File: src/rtl/noc_pkg.sv
// Shared NoC constants: port indices, packet field positions and request width.
// Used by the input-port controller (ipctrl) and its route_compute helper.
package noc_pkg;

    localparam int PKT_W     = 64;
    localparam int REQ_W     = 5;
    localparam int HOP_W     = 4;
    localparam int DIR_X_BIT = 62;
    localparam int DIR_Y_BIT = 61;
    localparam int HOP_X_LSB = 52;
    localparam int HOP_Y_LSB = 48;

    typedef enum logic [2:0] {
        PORT_PE = 3'd0,
        PORT_S  = 3'd1,
        PORT_N  = 3'd2,
        PORT_E  = 3'd3,
        PORT_W  = 3'd4
    } port_e;

    function automatic logic [REQ_W-1:0] port_onehot(input port_e p);
        port_onehot = {{(REQ_W-1){1'b0}}, 1'b1} << p;
    endfunction

endpackage

File: src/rtl/route_compute.sv
// Combinational XY router: one-hot request plus the packet as presented downstream.
// IPCTRL_HOP_DEC_EN: when defined, the hop field used for routing is decremented.
module route_compute
    import noc_pkg::*;
(
    input  logic [PKT_W-1:0] pkt_i,
    output logic [REQ_W-1:0] req_o,
    output logic [PKT_W-1:0] pkt_o
);

`ifdef IPCTRL_HOP_DEC_EN
    localparam logic [HOP_W-1:0] HOP_DEC = 4'd1;
`else
    localparam logic [HOP_W-1:0] HOP_DEC = 4'd0;
`endif

    logic [HOP_W-1:0] hop_x;
    logic [HOP_W-1:0] hop_y;

    assign hop_x = pkt_i[HOP_X_LSB +: HOP_W];
    assign hop_y = pkt_i[HOP_Y_LSB +: HOP_W];

    // X is exhausted before Y; a packet with both hops at zero has arrived.
    always_comb begin
        req_o = port_onehot(PORT_PE);
        pkt_o = pkt_i;
        if (hop_x != '0) begin
            req_o = pkt_i[DIR_X_BIT] ? port_onehot(PORT_W) : port_onehot(PORT_E);
            pkt_o[HOP_X_LSB +: HOP_W] = hop_x - HOP_DEC;
        end else if (hop_y != '0) begin
            req_o = pkt_i[DIR_Y_BIT] ? port_onehot(PORT_S) : port_onehot(PORT_N);
            pkt_o[HOP_Y_LSB +: HOP_W] = hop_y - HOP_DEC;
        end
    end

endmodule

File: src/rtl/ipctrl.sv
// NoC input-port controller: even/odd ping-pong packet buffers selected by polarity.
// IPCTRL_HOP_DEC_EN (in route_compute) decrements the routing hop on presentation.
module ipctrl
    import noc_pkg::*;
(
    input  logic             clk,
    input  logic             reset,
    input  logic             polarity,
    input  logic             send_in,
    input  logic [PKT_W-1:0] data_in,
    output logic             ready_in,
    output logic [REQ_W-1:0] req,
    output logic [PKT_W-1:0] data_out,
    input  logic             clear
);

    logic [PKT_W-1:0] buf_even_q, buf_even_d;
    logic [PKT_W-1:0] buf_odd_q,  buf_odd_d;
    logic             full_even_q, full_even_d;
    logic             full_odd_q,  full_odd_d;

    logic             wr_full;
    logic             rd_full;
    logic [PKT_W-1:0] rd_buf;
    logic             wr_en;
    logic             clr_en;
    logic [REQ_W-1:0] route_req;

    // polarity=0 writes even and reads odd; polarity=1 the reverse.
    assign wr_full = polarity ? full_odd_q : full_even_q;
    assign rd_full = polarity ? full_even_q : full_odd_q;
    assign rd_buf  = polarity ? buf_even_q : buf_odd_q;

    assign ready_in = ~wr_full;
    assign wr_en    = send_in & ~wr_full;
    assign clr_en   = clear & rd_full;

    always_comb begin
        buf_even_d  = buf_even_q;
        buf_odd_d   = buf_odd_q;
        full_even_d = full_even_q;
        full_odd_d  = full_odd_q;
        if (wr_en) begin
            if (polarity) begin
                buf_odd_d  = data_in;
                full_odd_d = 1'b1;
            end else begin
                buf_even_d  = data_in;
                full_even_d = 1'b1;
            end
        end
        // Write and clear always hit opposite buffers, so both may apply.
        if (clr_en) begin
            if (polarity) full_even_d = 1'b0;
            else          full_odd_d  = 1'b0;
        end
    end

    always_ff @(posedge clk or posedge reset) begin
        if (reset) begin
            buf_even_q  <= '0;
            buf_odd_q   <= '0;
            full_even_q <= 1'b0;
            full_odd_q  <= 1'b0;
        end else begin
            buf_even_q  <= buf_even_d;
            buf_odd_q   <= buf_odd_d;
            full_even_q <= full_even_d;
            full_odd_q  <= full_odd_d;
        end
    end

    route_compute u_route (
        .pkt_i (rd_buf),
        .req_o (route_req),
        .pkt_o (data_out)
    );

    assign req = rd_full ? route_req : '0;

endmodule

File: config.mk
export PLATFORM = asap7
export DESIGN_NAME = ipctrl
export DESIGN_NICKNAME = d
export VERILOG_FILES = /design/src/rtl/noc_pkg.sv /design/src/rtl/route_compute.sv /design/src/rtl/ipctrl.sv
export SDC_FILE = /design/constraint.sdc
export NUM_CORES = 1
export LEC_CHECK = 0
export ABC_AREA = 1
export BUFFER_PORTS_ARGS = -buffer_cell BUFx2_ASAP7_75t_R
export CAP_MARGIN = 20
export CORE_ASPECT_RATIO = 1.25
export CORE_MARGIN = 2
export CORE_UTILIZATION = 51
export CORNER = TC
export CTS_CLUSTER_SIZE = 12
export DETAILED_ROUTE_END_ITERATION = 10
export PLACE_DENSITY = 0.87
export SETUP_SLACK_MARGIN = 50.0
export SYNTH_ARGS = -nofsm -noshare
export SYNTH_HDL_FRONTEND = slang
export SYNTH_SLANG_ARGS = --single-unit
File: constraint.sdc
# times in ps, capacitances in fF
create_clock -name clk -period 340 [get_ports clk]
set_input_delay 17 -clock clk [delete_from_list [all_inputs] [get_ports clk]]
set_output_delay 17 -clock clk [all_outputs]
set_load 0.5 [all_outputs]
### After elaboration in Yosys (flattened, before gate mapping)

Cells that the tools add are included.
W data, S select, Z words.

| storage, ports and cells | value |
|---|---|
| input port bits | 69 |
| flip-flop bits (word level) | 130 |
| output and inout bits | 70 |
| logic and storage cells | 28 |

| operators by class | value |
|---|---|
| reduce and logical (&&, ||, !) cells | 4 |
| muxes and demuxes | 16 |
| bitwise logic cells | 4 |

Operator list:

| operator | count |
|---|---|
| $mux W64 | 1 |
| $mux W5 | 4 |
| $mux W1 | 10 |
| $reduce_bool A4 Y1 | 2 |
| $reduce_and A2 Y1 | 2 |
| $mux W3 | 1 |
| $and A1 B1 Y1 | 2 |
| $not A1 Y1 | 2 |

### Logic depth before layout (Yosys ltp)

Gate-level depths: netlist of run 1.

| logic depth | value |
|---|---|
| depth in word-level cells | 6 |
| depth in mapped cells | 7 |
| gate-level depth less buffers | 6 |

### By module

From an unflattened synthesis of run 1, not the netlist that was laid out.

| second synthesis, totals | value |
|---|---|
| cells, all modules | 939 |
| area, all modules | 124.484 µm² |

Modules (own cells, without submodules):

| module | area an instance (µm²) | times used | cells an instance | seq. area each (µm²) |
|---|---|---|---|---|
| ipctrl | 118.375 | 1 | 863 | 49.280 |
| route_compute | 6.109 | 1 | 76 | 0.000 |

### Worst setup path after synthesis of run 1

OpenSTA, ideal clock, no wires.

| timing | value |
|---|---|
| kind | register -> register |
| from | reg full_odd_q |
| to | reg full_odd_q |
| clock period less this slack | 201.1 ps |
| buffers on the path | 2 |
| required time | 321.2 ps |
| arrival | 182.3 ps |
| setup time | 18.8 ps |
| setup slack | 138.9 ps |
| cell stages (with the launch flop) | 5 |
| path through | DFFASRHQNx1 > AND3x4 > BUFx4f > BUFx3 > OA22x2 |

| on the way | value |
|---|---|
| longest elaborated chain between the ends | 6 |
| elaborated cells between the ends (all ways) | 9 |
| classes of those cells | 6 x mux; 3 x bitwise |

RTL lines:

| item | RTL line | source |
|---|---|---|
| from (decl) | ipctrl.sv:20 | `logic full_odd_q, full_odd_d;` |
| from (signal assigned) | ipctrl.sv:69 | `full_odd_q <= full_odd_d;` |
| $mux W1 | ipctrl.sv:30 | `assign wr_full = polarity ? full_odd_q : full_even_q;` |
| $not A1 Y1 | ipctrl.sv:35 | `assign wr_en = send_in & ~wr_full;` |
| $and A1 B1 Y1 | ipctrl.sv:35 |  |
| $mux W1 | ipctrl.sv:43 | `if (wr_en) begin` |
| $mux W1 | ipctrl.sv:54 | `if (polarity) full_even_d = 1'b0;` |
| $mux W1 (*) | ipctrl.sv:53 | `if (clr_en) begin` |
| named net full_odd_d | ipctrl.sv:20 |  |

The timed path passes the listed nets; every way through them passes the cells marked *.
A chain may end at the register's enable or synchronous reset.

### Worst setup path in the final report of run 1

| timing | value |
|---|---|
| from | reg full_even_q |
| to | out req[1] |

| on the way | value |
|---|---|
| longest elaborated chain between the ends | 2 |

RTL lines:

| item | RTL line | source |
|---|---|---|
| from (decl) | ipctrl.sv:19 | `logic full_even_q, full_even_d;` |
| from (signal assigned) | ipctrl.sv:68 | `full_even_q <= full_even_d;` |
| $mux W1 | ipctrl.sv:31 | `assign rd_full = polarity ? full_even_q : full_odd_q;` |
| $mux W5 | ipctrl.sv:79 | `assign req = rd_full ? route_req : '0;` |
| to (decl) | ipctrl.sv:12 | `output logic [REQ_W-1:0] req,` |

No other way between the ends.

==> results of run 1 <==
-- layer usage --
metal / track usage [%] / routed length, um
M7: 0 / 0
M6: 0 / 0
M5: 3.199 / 122
M4: 3.269 / 240
M3: 17.83 / 1198
M2: 17.30 / 753
-- kinds of logic (layout without fill, tap and decap cells) --
kind of cell,count (synthesis),in the layout,share of synthesized area (%)
buf+inv,62,477,6.539
simple gates,217,217,20.36
other cells,1,130,0.04616
flops,130,130,52.01
compound gates,196,196,21.05
-- cell type report --
class / count / area [sq um] / area share (%)
flip-flops and latches: 130 / 49.28 / 36.32
multi-input cells: 413 / 39.23 / 28.92
repair buffers: 425 / 32.08 / 23.64
tie cells: 130 / 5.686 / 4.191
clock buffers: 26 / 4.695 / 3.461
well taps: 110 / 3.208 / 2.364
inverters: 20 / 0.9769 / 0.7200
clock inverters: 6 / 0.5103 / 0.3761
-- power groups by stage --
| stage | sequential [mW] | clock [mW] | combinational [mW] |
|---|---|---|---|
| 2_1_floorplan | 0.916 | 0 | 0.639 |
| 3_3_place_gp | 0.933 | 0 | 0.768 |
| 3_5_place_dp | 0.934 | 0 | 0.780 |
| 4_1_cts | 0.925 | 0.471 | 0.926 |
| 5_1_grt | 0.939 | 0.488 | 1.02 |
| 6_report | 0.927 | 0.469 | 0.967 |
-- sequential cells by signal, summed over array words and instances, names as in the netlist --
name and cells:
buf_even_q 64, buf_odd_q 64, full_even_q 1, full_odd_q 1
-- cell usage in the layout, fill, tap and decap left out, types with 2 or more instances in the layout --
cell type    netlist  layout
AND2x2            55      55
AND3x4             2       2
AO21x1            79      79
AO21x2            50      50
AOI21x1           54      54
AOI22x1            2       2
BUFx10             0      20
BUFx2             18     397
BUFx3              7      22
BUFx6f             6       7
BUFx8              0       4
DFFASRHQNx1      130     130
INVx1             19      18
INVx3              0       3
INVx4              0       3
NAND2x1           22      22
NOR2x1           134     134
OA22x2             2       2
OAI21x1            9       9
OR2x2              3       3
TIEHIx1            1     130
-- critical path, delay by kind of cell, from the launching register on --
family | cells | cell delay, ps
buf+inv | 2 | 38
flops | 1 | 64
simple gates | 4 | 87
-- metrics by stage --
| stage | util, % | instances |
|---|---|---|
| floorplan | - | 735 |
| global placement | 61.61 | 959 |
| detailed placement | 61.61 | 959 |
| CTS | 72.77 | 1194 |
| global route | 75.53 | 1260 |
| finish | 75.53 | 1260 |
-- how the worst max path moves through the flow --
stage,end
5_1_grt,req[0]
3_3_place_gp,buf_odd_q[27]$_DFFE_PP0P_
3_5_place_dp,buf_even_q[56]$_DFFE_PP0P_
6_report,req[1]
4_1_cts,req[0]
2_1_floorplan,full_odd_q$_DFF_PP0_
-- what timing repair did --
item	4_1_cts	5_1_grt
resized for setup	0	5
pin swaps	2	9
hold endpoints to repair	183	105
setup endpoints to repair	3	5
hold buffers	200	61
setup buffers	3	5
==> flow_summary.toml, run 1 <==
[outcome]
status = "finished, violations left"
violations = "negative hold slack"

[synth]
yosysMostFrequentCell = "NOR2x1"
syn_avg_cell_area_sq_um = 0.1564
netlist_instances = 606
yosys_warnings = 1
yosysSeqAreaShare_pct = 52.01
synth_top_area_share_pct = 52.01
ys_seq_elements = 130
synthFlopType = "DFFASRHQNx1"
synthArstFlopShare_pct = 100.0
synth_top_area_cell = "DFFASRHQNx1"
yosysUniqueCellTypes = 21
synth_area_leaders = "DFFASRHQNx1 (52%), NOR2x1 (12%), AO21x1 (7.3%)"
synth_common_cells = "NOR2x1 (134), DFFASRHQNx1 (130), AO21x1 (79)"
synth_area_sq_um = 94.76

[die]
die-width_um = 16.19
io_pins = 139
dieArea_sq_um = 311.5
fp-row-count = 55
die_h_um = 19.24
coreArea_sq_um = 179.6
start_util_pct = 52.75

[pwr]
vdd_drop_max_mv = 4.991
p_comb_share_pct = 40.9
p_clk_share_pct = 19.9
switching_share_pct = 31.78
power.density_mw_per_mm2 = 17420
p_leak_nw = 92.60
power_mw = 2.364
power.switching_mw = 0.7510
p_seq_share_pct = 39.2
p_int_mw = 1.612

[drt]
ant_nets = 0
initialDrtViolationCount = 137
drc = 0
wl_um = 2315
drt_pass1_iterations = 4
wl_per_cell_um = 1.837
dr_total_vias = 7618
vias_per_cell = 6.046

[cts]
cts.htree.levels = 4
root_buffer = "BUFx4"
clockBufferDepth = 2
cts_tree = "done"
path_clk_slew_ps = 14
numCtsBuffers = 17
clkLatencyLatePin_ps = 82
clock_sinks = 130

[final_layout]
post-route-cell-area_sq_um = 135.7
area_growth_pct = 43.18
fin_nets = 1206
diodes = 0
drive_gt1_share_pct = 49.65
nFillCells = 744

[placed_design]
pre_cts_slack_ps = 71.35
dp_hpwl_um = 1378
post_dp_cell_area_sq_um = 110.7
port_buffers = 138
gp_congestion = 0.5405

[sta]
slew_violations = 0
fin_crit_sh_pct = 85.22
slew-limit-headroom_pct = 40.51
fin_ws_ps = 50.26
fmax_ghz = 3.451
period_needed_ps = 289.7
setup_viol = 0
hold_violations = 2
hold_slack_ps = -1.037
rsz0062_at_grt = "yes"
worst_slew_pin_slew_ps = 190.4
finalClockSkew_ps = 4.273
fin_tns_setup_ps = 0

[setup_path]
path_class = "flop to output pin"
critPathLaunch = "full_even_q$_DFF_PP0_"
r2r_setup_slack_ps = 61
reg2reg_from = "full_even_q$_DFF_PP0_"
cp-start-kind = "flop"
critPathSlowestCell = "DFFASRHQNx1"
crit_top_cell = "NAND2x1"
critPathArrivalTime_ps = 273
reg2regPathDepth = 6
timing.rr.end = "buf_even_q[40]$_DFFE_PP0P_"
critPathMaxFanout = 3
worstPathRequired_ps = 323
cpPeakStageDelay_ps = 64
cp_cell_sequence = "INVx1, NAND2x1, NAND2x1, NAND3x1, NOR2x1, BUFx3"
endpoint_kind = "output pin"

[flow_run]
drv_cap = 0

[global_routing]
grt_max_degree = 73
grt_pass1_vias = 7050
gr-total-overflow = 0
grt.total_usage_pct = 8.507
grt_pass1_wl_um = 3472

[hold_path]
hold_path.class = "input port to async pin"
Power figures use the tool's default switching activity.
==> run 2: changes to the inputs <==
- CORE_ASPECT_RATIO: 1.25 -> 0.75
==> flow_summary.toml, run 2 (same netlist as run 1, synthesis figures left out) <==
[outcome]
status = "completed"

[setup_path]
crit_buf_inv = 1
critPathArrivalTime_ps = 269
endpoint_kind = "output pin"
critPathSlowestCell = "DFFASRHQNx1"
cp_top_family = "simple AND/OR/NAND/NOR gates"
cp-start-kind = "flop"
critPathMaxFanout = 3
path_class = "flop to output pin"
crit_top_cell = "NAND2x1"
cpPeakStageDelay_ps = 64
r2r_setup_slack_ps = 59
worstPathRequired_ps = 323
cp_cell_sequence = "NAND2x1, OAI21x1, NAND2x1, OR2x2, NOR2x1, BUFx3"

[sta]
hold_violations = 0
finalClockSkew_ps = 4.859
worst_slew_pin_slew_ps = 150.5
slew-limit-headroom_pct = 52.96
fmax_ghz = 3.500
rsz0062_at_grt = "yes"
slew_violations = 0
period_needed_ps = 285.7
fin_tns_setup_ps = 0
fin_crit_sh_pct = 84.04
setup_viol = 0

[flow_run]
drv_cap = 0

[die]
dieArea_sq_um = 312.0
start_util_pct = 52.12
fp-row-count = 43
die-width_um = 19.74
coreArea_sq_um = 181.8
io_pins = 139
die_h_um = 15.80

[pwr]
power.switching_mw = 0.7762
p_clk_share_pct = 18.5
p_leak_nw = 91.84
p_comb_share_pct = 41.8
power.density_mw_per_mm2 = 17320
switching_share_pct = 33.24
vdd_drop_max_mv = 9.966
p_int_mw = 1.559
p_seq_share_pct = 39.7

[cts]
clock_sinks = 130
cts_tree = "done"
path_clk_slew_ps = 16
root_buffer = "BUFx4"
cts.htree.levels = 4
numCtsBuffers = 17
clockBufferDepth = 2
clkLatencyLatePin_ps = 83

[final_layout]
area_growth_pct = 42.28
final_cell_mix = "BUFx2 (397), NOR2x1 (134), DFFASRHQNx1 (130), TIEHIx1 (130), AO21x1 (79)"
fin_nets = 1208
diodes = 0
top_regs = "buf_even_q x64, buf_odd_q x64"
drive_gt1_share_pct = 49.83
final_core_util_pct = 74.15
final_common_cell = "BUFx2"

[drt]
initialDrtViolationCount = 248
vias_per_cell = 6.215
drc = 0
dr_total_vias = 7694
ant_nets = 0
wl_um = 2327
wl_per_cell_um = 1.880
drt_pass1_iterations = 4

[global_routing]
grt_pass1_wl_um = 3494
gr-total-overflow = 0
grt.total_usage_pct = 8.576
grt_pass1_vias = 6938
grt_max_degree = 52

[placed_design]
dp_hpwl_um = 1399
gp_congestion = 0.5442
port_buffers = 138

[hold_path]
hold_path.class = "input port to flop"
## run 2: cell count changes in the layout (fill, tap and decap cells not counted), sizes merged
cell     delta
BUF         -7
CKINVDC     +1
INV         +8
## run 2: worst register-to-register path, stage delays in order, from the launching register on
cell	delay, ps
DFFASRHQNx1	63
BUFx3	25
AND3x4	54
BUFx6f	55
NOR2x1	31
AO21x1	25
BUFx2	20
## run 2: through the flow
step                instance area, sq um  setup WS, ps  total power, mW  cells  hold WS (ps)
floorplan                          100.4         138.9            1.555    735         24.90
global placement                   109.7         74.51            1.697    932         42.97
detailed placement                 109.7         71.07            1.712    932         43.32
CTS                                129.3         49.86            2.284   1164        -43.33
global route                       134.8         40.91            2.415   1238         2.504
finish                             134.8         54.28            2.335   1238         6.384
## run 2: final cells by class
type | count | area, sq um
multi-input combinational | 413 | 39.23
timing repair buffer | 427 | 32.21
tie | 130 | 5.686
tap | 86 | 2.508
clock inverter | 15 | 1.545
clock buffer | 17 | 3.368
sequential | 130 | 49.28
fill | 749 | 46.99
inverter | 20 | 0.9914
## run 2: routing by layer
metal,wire [um],share of wire (%),GRT usage (%),vias up
M7,0,0,0,-
M6,0,0,0,0
M5,82,3.5,2.160,0
M4,278,12,3.701,91
M3,1188,51,17.47,561
M2,777,33,18.58,4137
M1,-,-,-,2905
## run 2: worst paths after layout
path                                       startpoint                          to  depth (start not counted)
hold reg to reg            buf_even_q[36]$_DFFE_PP0P_  buf_even_q[36]$_DFFE_PP0P_                          2
hold / removal                            data_in[36]  buf_even_q[36]$_DFFE_PP0P_                          5
setup reg to reg                 full_odd_q$_DFF_PP0_   buf_odd_q[31]$_DFFE_PP0P_                          6
min in group asynchronous                       reset  buf_even_q[18]$_DFFE_PP0P_                          5
setup / recovery           buf_even_q[51]$_DFFE_PP0P_                      req[0]                          6
max in group asynchronous                       reset   buf_odd_q[42]$_DFFE_PP0P_                          6
## run 2: timing repair
| action | in CTS | in global routing |
|---|---|---|
| resized for setup | 0 | 5 |
| gates cloned | 0 | 0 |
| setup buffers | 4 | 7 |
| endpoints found under the hold margin | 178 | 104 |
| pin swaps | 4 | 7 |
| hold buffers | 196 | 67 |
| setup endpoints to repair | 3 | 5 |
## run 2: power by group through the flow
stage | logic, mW | registers [mW] | clock network (mW)
2_1_floorplan | 0.639 | 0.916 | 0
3_3_place_gp | 0.764 | 0.933 | 0
3_5_place_dp | 0.778 | 0.935 | 0
4_1_cts | 0.926 | 0.926 | 0.432
5_1_grt | 1.03 | 0.940 | 0.449
6_report | 0.975 | 0.928 | 0.432
==> run 3: changes to the inputs <==
- CORE_UTILIZATION: 51 -> 57
- PLACE_DENSITY: 0.87 -> 0.92
- clock period: 340 -> 300 ps (I/O delays scaled with it)
==> flow_summary.toml, run 3 (same netlist as run 1, synthesis figures left out) <==
[outcome]
status = "completed"

[drt]
drc = 0
ant_nets = 0
initialDrtViolationCount = 163
wl_per_cell_um = 2.109
wl_um = 2520
route.m3.wl_um = 1284
route.m4.wl_um = 349
drt_pass1_iterations = 4
vias_per_cell = 6.536
dr_total_vias = 7811
drt-m2-wl_um = 801

[cts]
cts.htree.levels = 4
root_buffer = "BUFx4"
clockBufferDepth = 2
clkLatencyLatePin_ps = 83
clock_sinks = 130
numCtsBuffers = 17
path_clk_slew_ps = 16
cts_tree = "done"

[final_layout]
seqCellArea_sq_um = 49.28
layout.cells.non_filler = 1195
multiInputGateArea_sq_um = 39.44
fin_nets = 1172
area_growth_pct = 39.79
final_core_util_pct = 82.89
drive_gt1_share_pct = 48.34
post-route-cell-area_sq_um = 132.5
top_regs = "buf_even_q x64, buf_odd_q x64"
final_common_cell = "BUFx2"
nFillCells = 580
diodes = 0
final_cell_mix = "BUFx2 (343), NOR2x1 (134), DFFASRHQNx1 (130), TIEHIx1 (130), AO21x1 (79)"

[sta]
hold_slack_ps = 4.349
setup_viol = 0
fmax_ghz = 3.389
fin_tns_setup_ps = 0
worst_slew_pin_slew_ps = 131.3
slew_violations = 0
rsz0062_at_grt = "yes"
fin_crit_sh_pct = 98.37
period_needed_ps = 295.1
hold_violations = 0
finalClockSkew_ps = 5.034
fin_ws_ps = 4.886
slew-limit-headroom_pct = 58.97

[hold_path]
min_from = "data_in[22]"
hold_path.class = "input port to flop"

[setup_path]
cp_cell_sequence = "NAND2x1, AOI22x1, NAND3x1, NOR2x1, BUFx3"
critPathMaxFanout = 3
cp-start-kind = "flop"
cp_top_family = "simple AND/OR/NAND/NOR gates"
endpoint_kind = "output pin"
critPathSlowestCell = "DFFASRHQNx1"
critPathLaunch = "buf_even_q[55]$_DFFE_PP0P_"
critPathArrivalTime_ps = 280
worstPathRequired_ps = 285
cpPeakStageDelay_ps = 68
crit_buf_inv = 1
reg2reg_from = "full_odd_q$_DFF_PP0_"
path_class = "flop to output pin"

[placed_design]
place_inst = 927
post_dp_cell_area_sq_um = 109.6
dp_hpwl_um = 1425
port_buffers = 138
gp_congestion = 0.5473
pre_cts_slack_ps = 56.42

[die]
die-width_um = 18.89
dieArea_sq_um = 286.4
io_pins = 139
coreArea_sq_um = 159.8
start_util_pct = 59.30
fp-row-count = 40
die_h_um = 15.17

[pwr]
vdd_drop_max_mv = 7.988
power.density_mw_per_mm2 = 19700
power_mw = 2.609
p_leak_nw = 90.59

[global_routing]
grt_max_degree = 45
gr-total-overflow = 0
grt_pass1_vias = 7251
grt_pass1_wl_um = 3747
grt.total_usage_pct = 9.969

[flow_run]
drv_cap = 0
==> run 3: cell types whose count changed in the layout (fill, tap and decap cells not counted), sizes merged <==
cell | previous run | this run
BUF | 444 | 409
INV | 34 | 31
AND3 | 2 | 4
CKINVDC | 1 | 0
==> run 3: final cells by class <==
type	instances	share of cell area [%]
multi-input cells	415	29.77
well taps	80	1.761
inverters	20	0.7815
flip-flops and latches	130	37.20
clock inverters	11	0.7375
tie cells	130	4.293
repair buffers	389	22.56
clock buffers	20	2.884
==> run 3: what timing repair did <==
item	4_1_cts	5_1_grt
setup buffers	14	6
endpoints found under the hold margin	170	62
cloned	0	3
setup endpoints to repair	5	74
hold buffers	195	19
gates resized for setup	4	15
pin swaps	15	6
==> run 3: worst min-delay path, cell delays in order <==
cell,delay [ps]
BUFx2,15
BUFx2,17
BUFx2,17
BUFx2,18
AO21x1,21
==> run 3: worst paths after layout <==
check	to	cells past startpoint	slack [ps]
setup / recovery	req[2]	5	5
hold / removal	buf_odd_q[22]$_DFFE_PP0P_	5	4
setup reg to reg	buf_odd_q[12]$_DFFE_PP0P_	5	55
hold reg to reg	buf_even_q[43]$_DFFE_PP0P_	2	75
max in group asynchronous	buf_even_q[33]$_DFFE_PP0P_	7	182
min in group asynchronous	buf_even_q[42]$_DFFE_PP0P_	6	13
==> run 3: report_power, final <==
part           internal [mW]  switching (mW)
clock                  0.279           0.222
combinational          0.608           0.445
sequential             0.848           0.207
==> run 3: layer usage <==
layer	GRT usage (%)	up-vias	part of all wire, %
M6	0	0	0
M7	0	-	0
M4	4.273	97	14
M5	2.638	0	3.3
M2	20.96	4201	32
M3	20.80	677	51
M1	-	2836	-
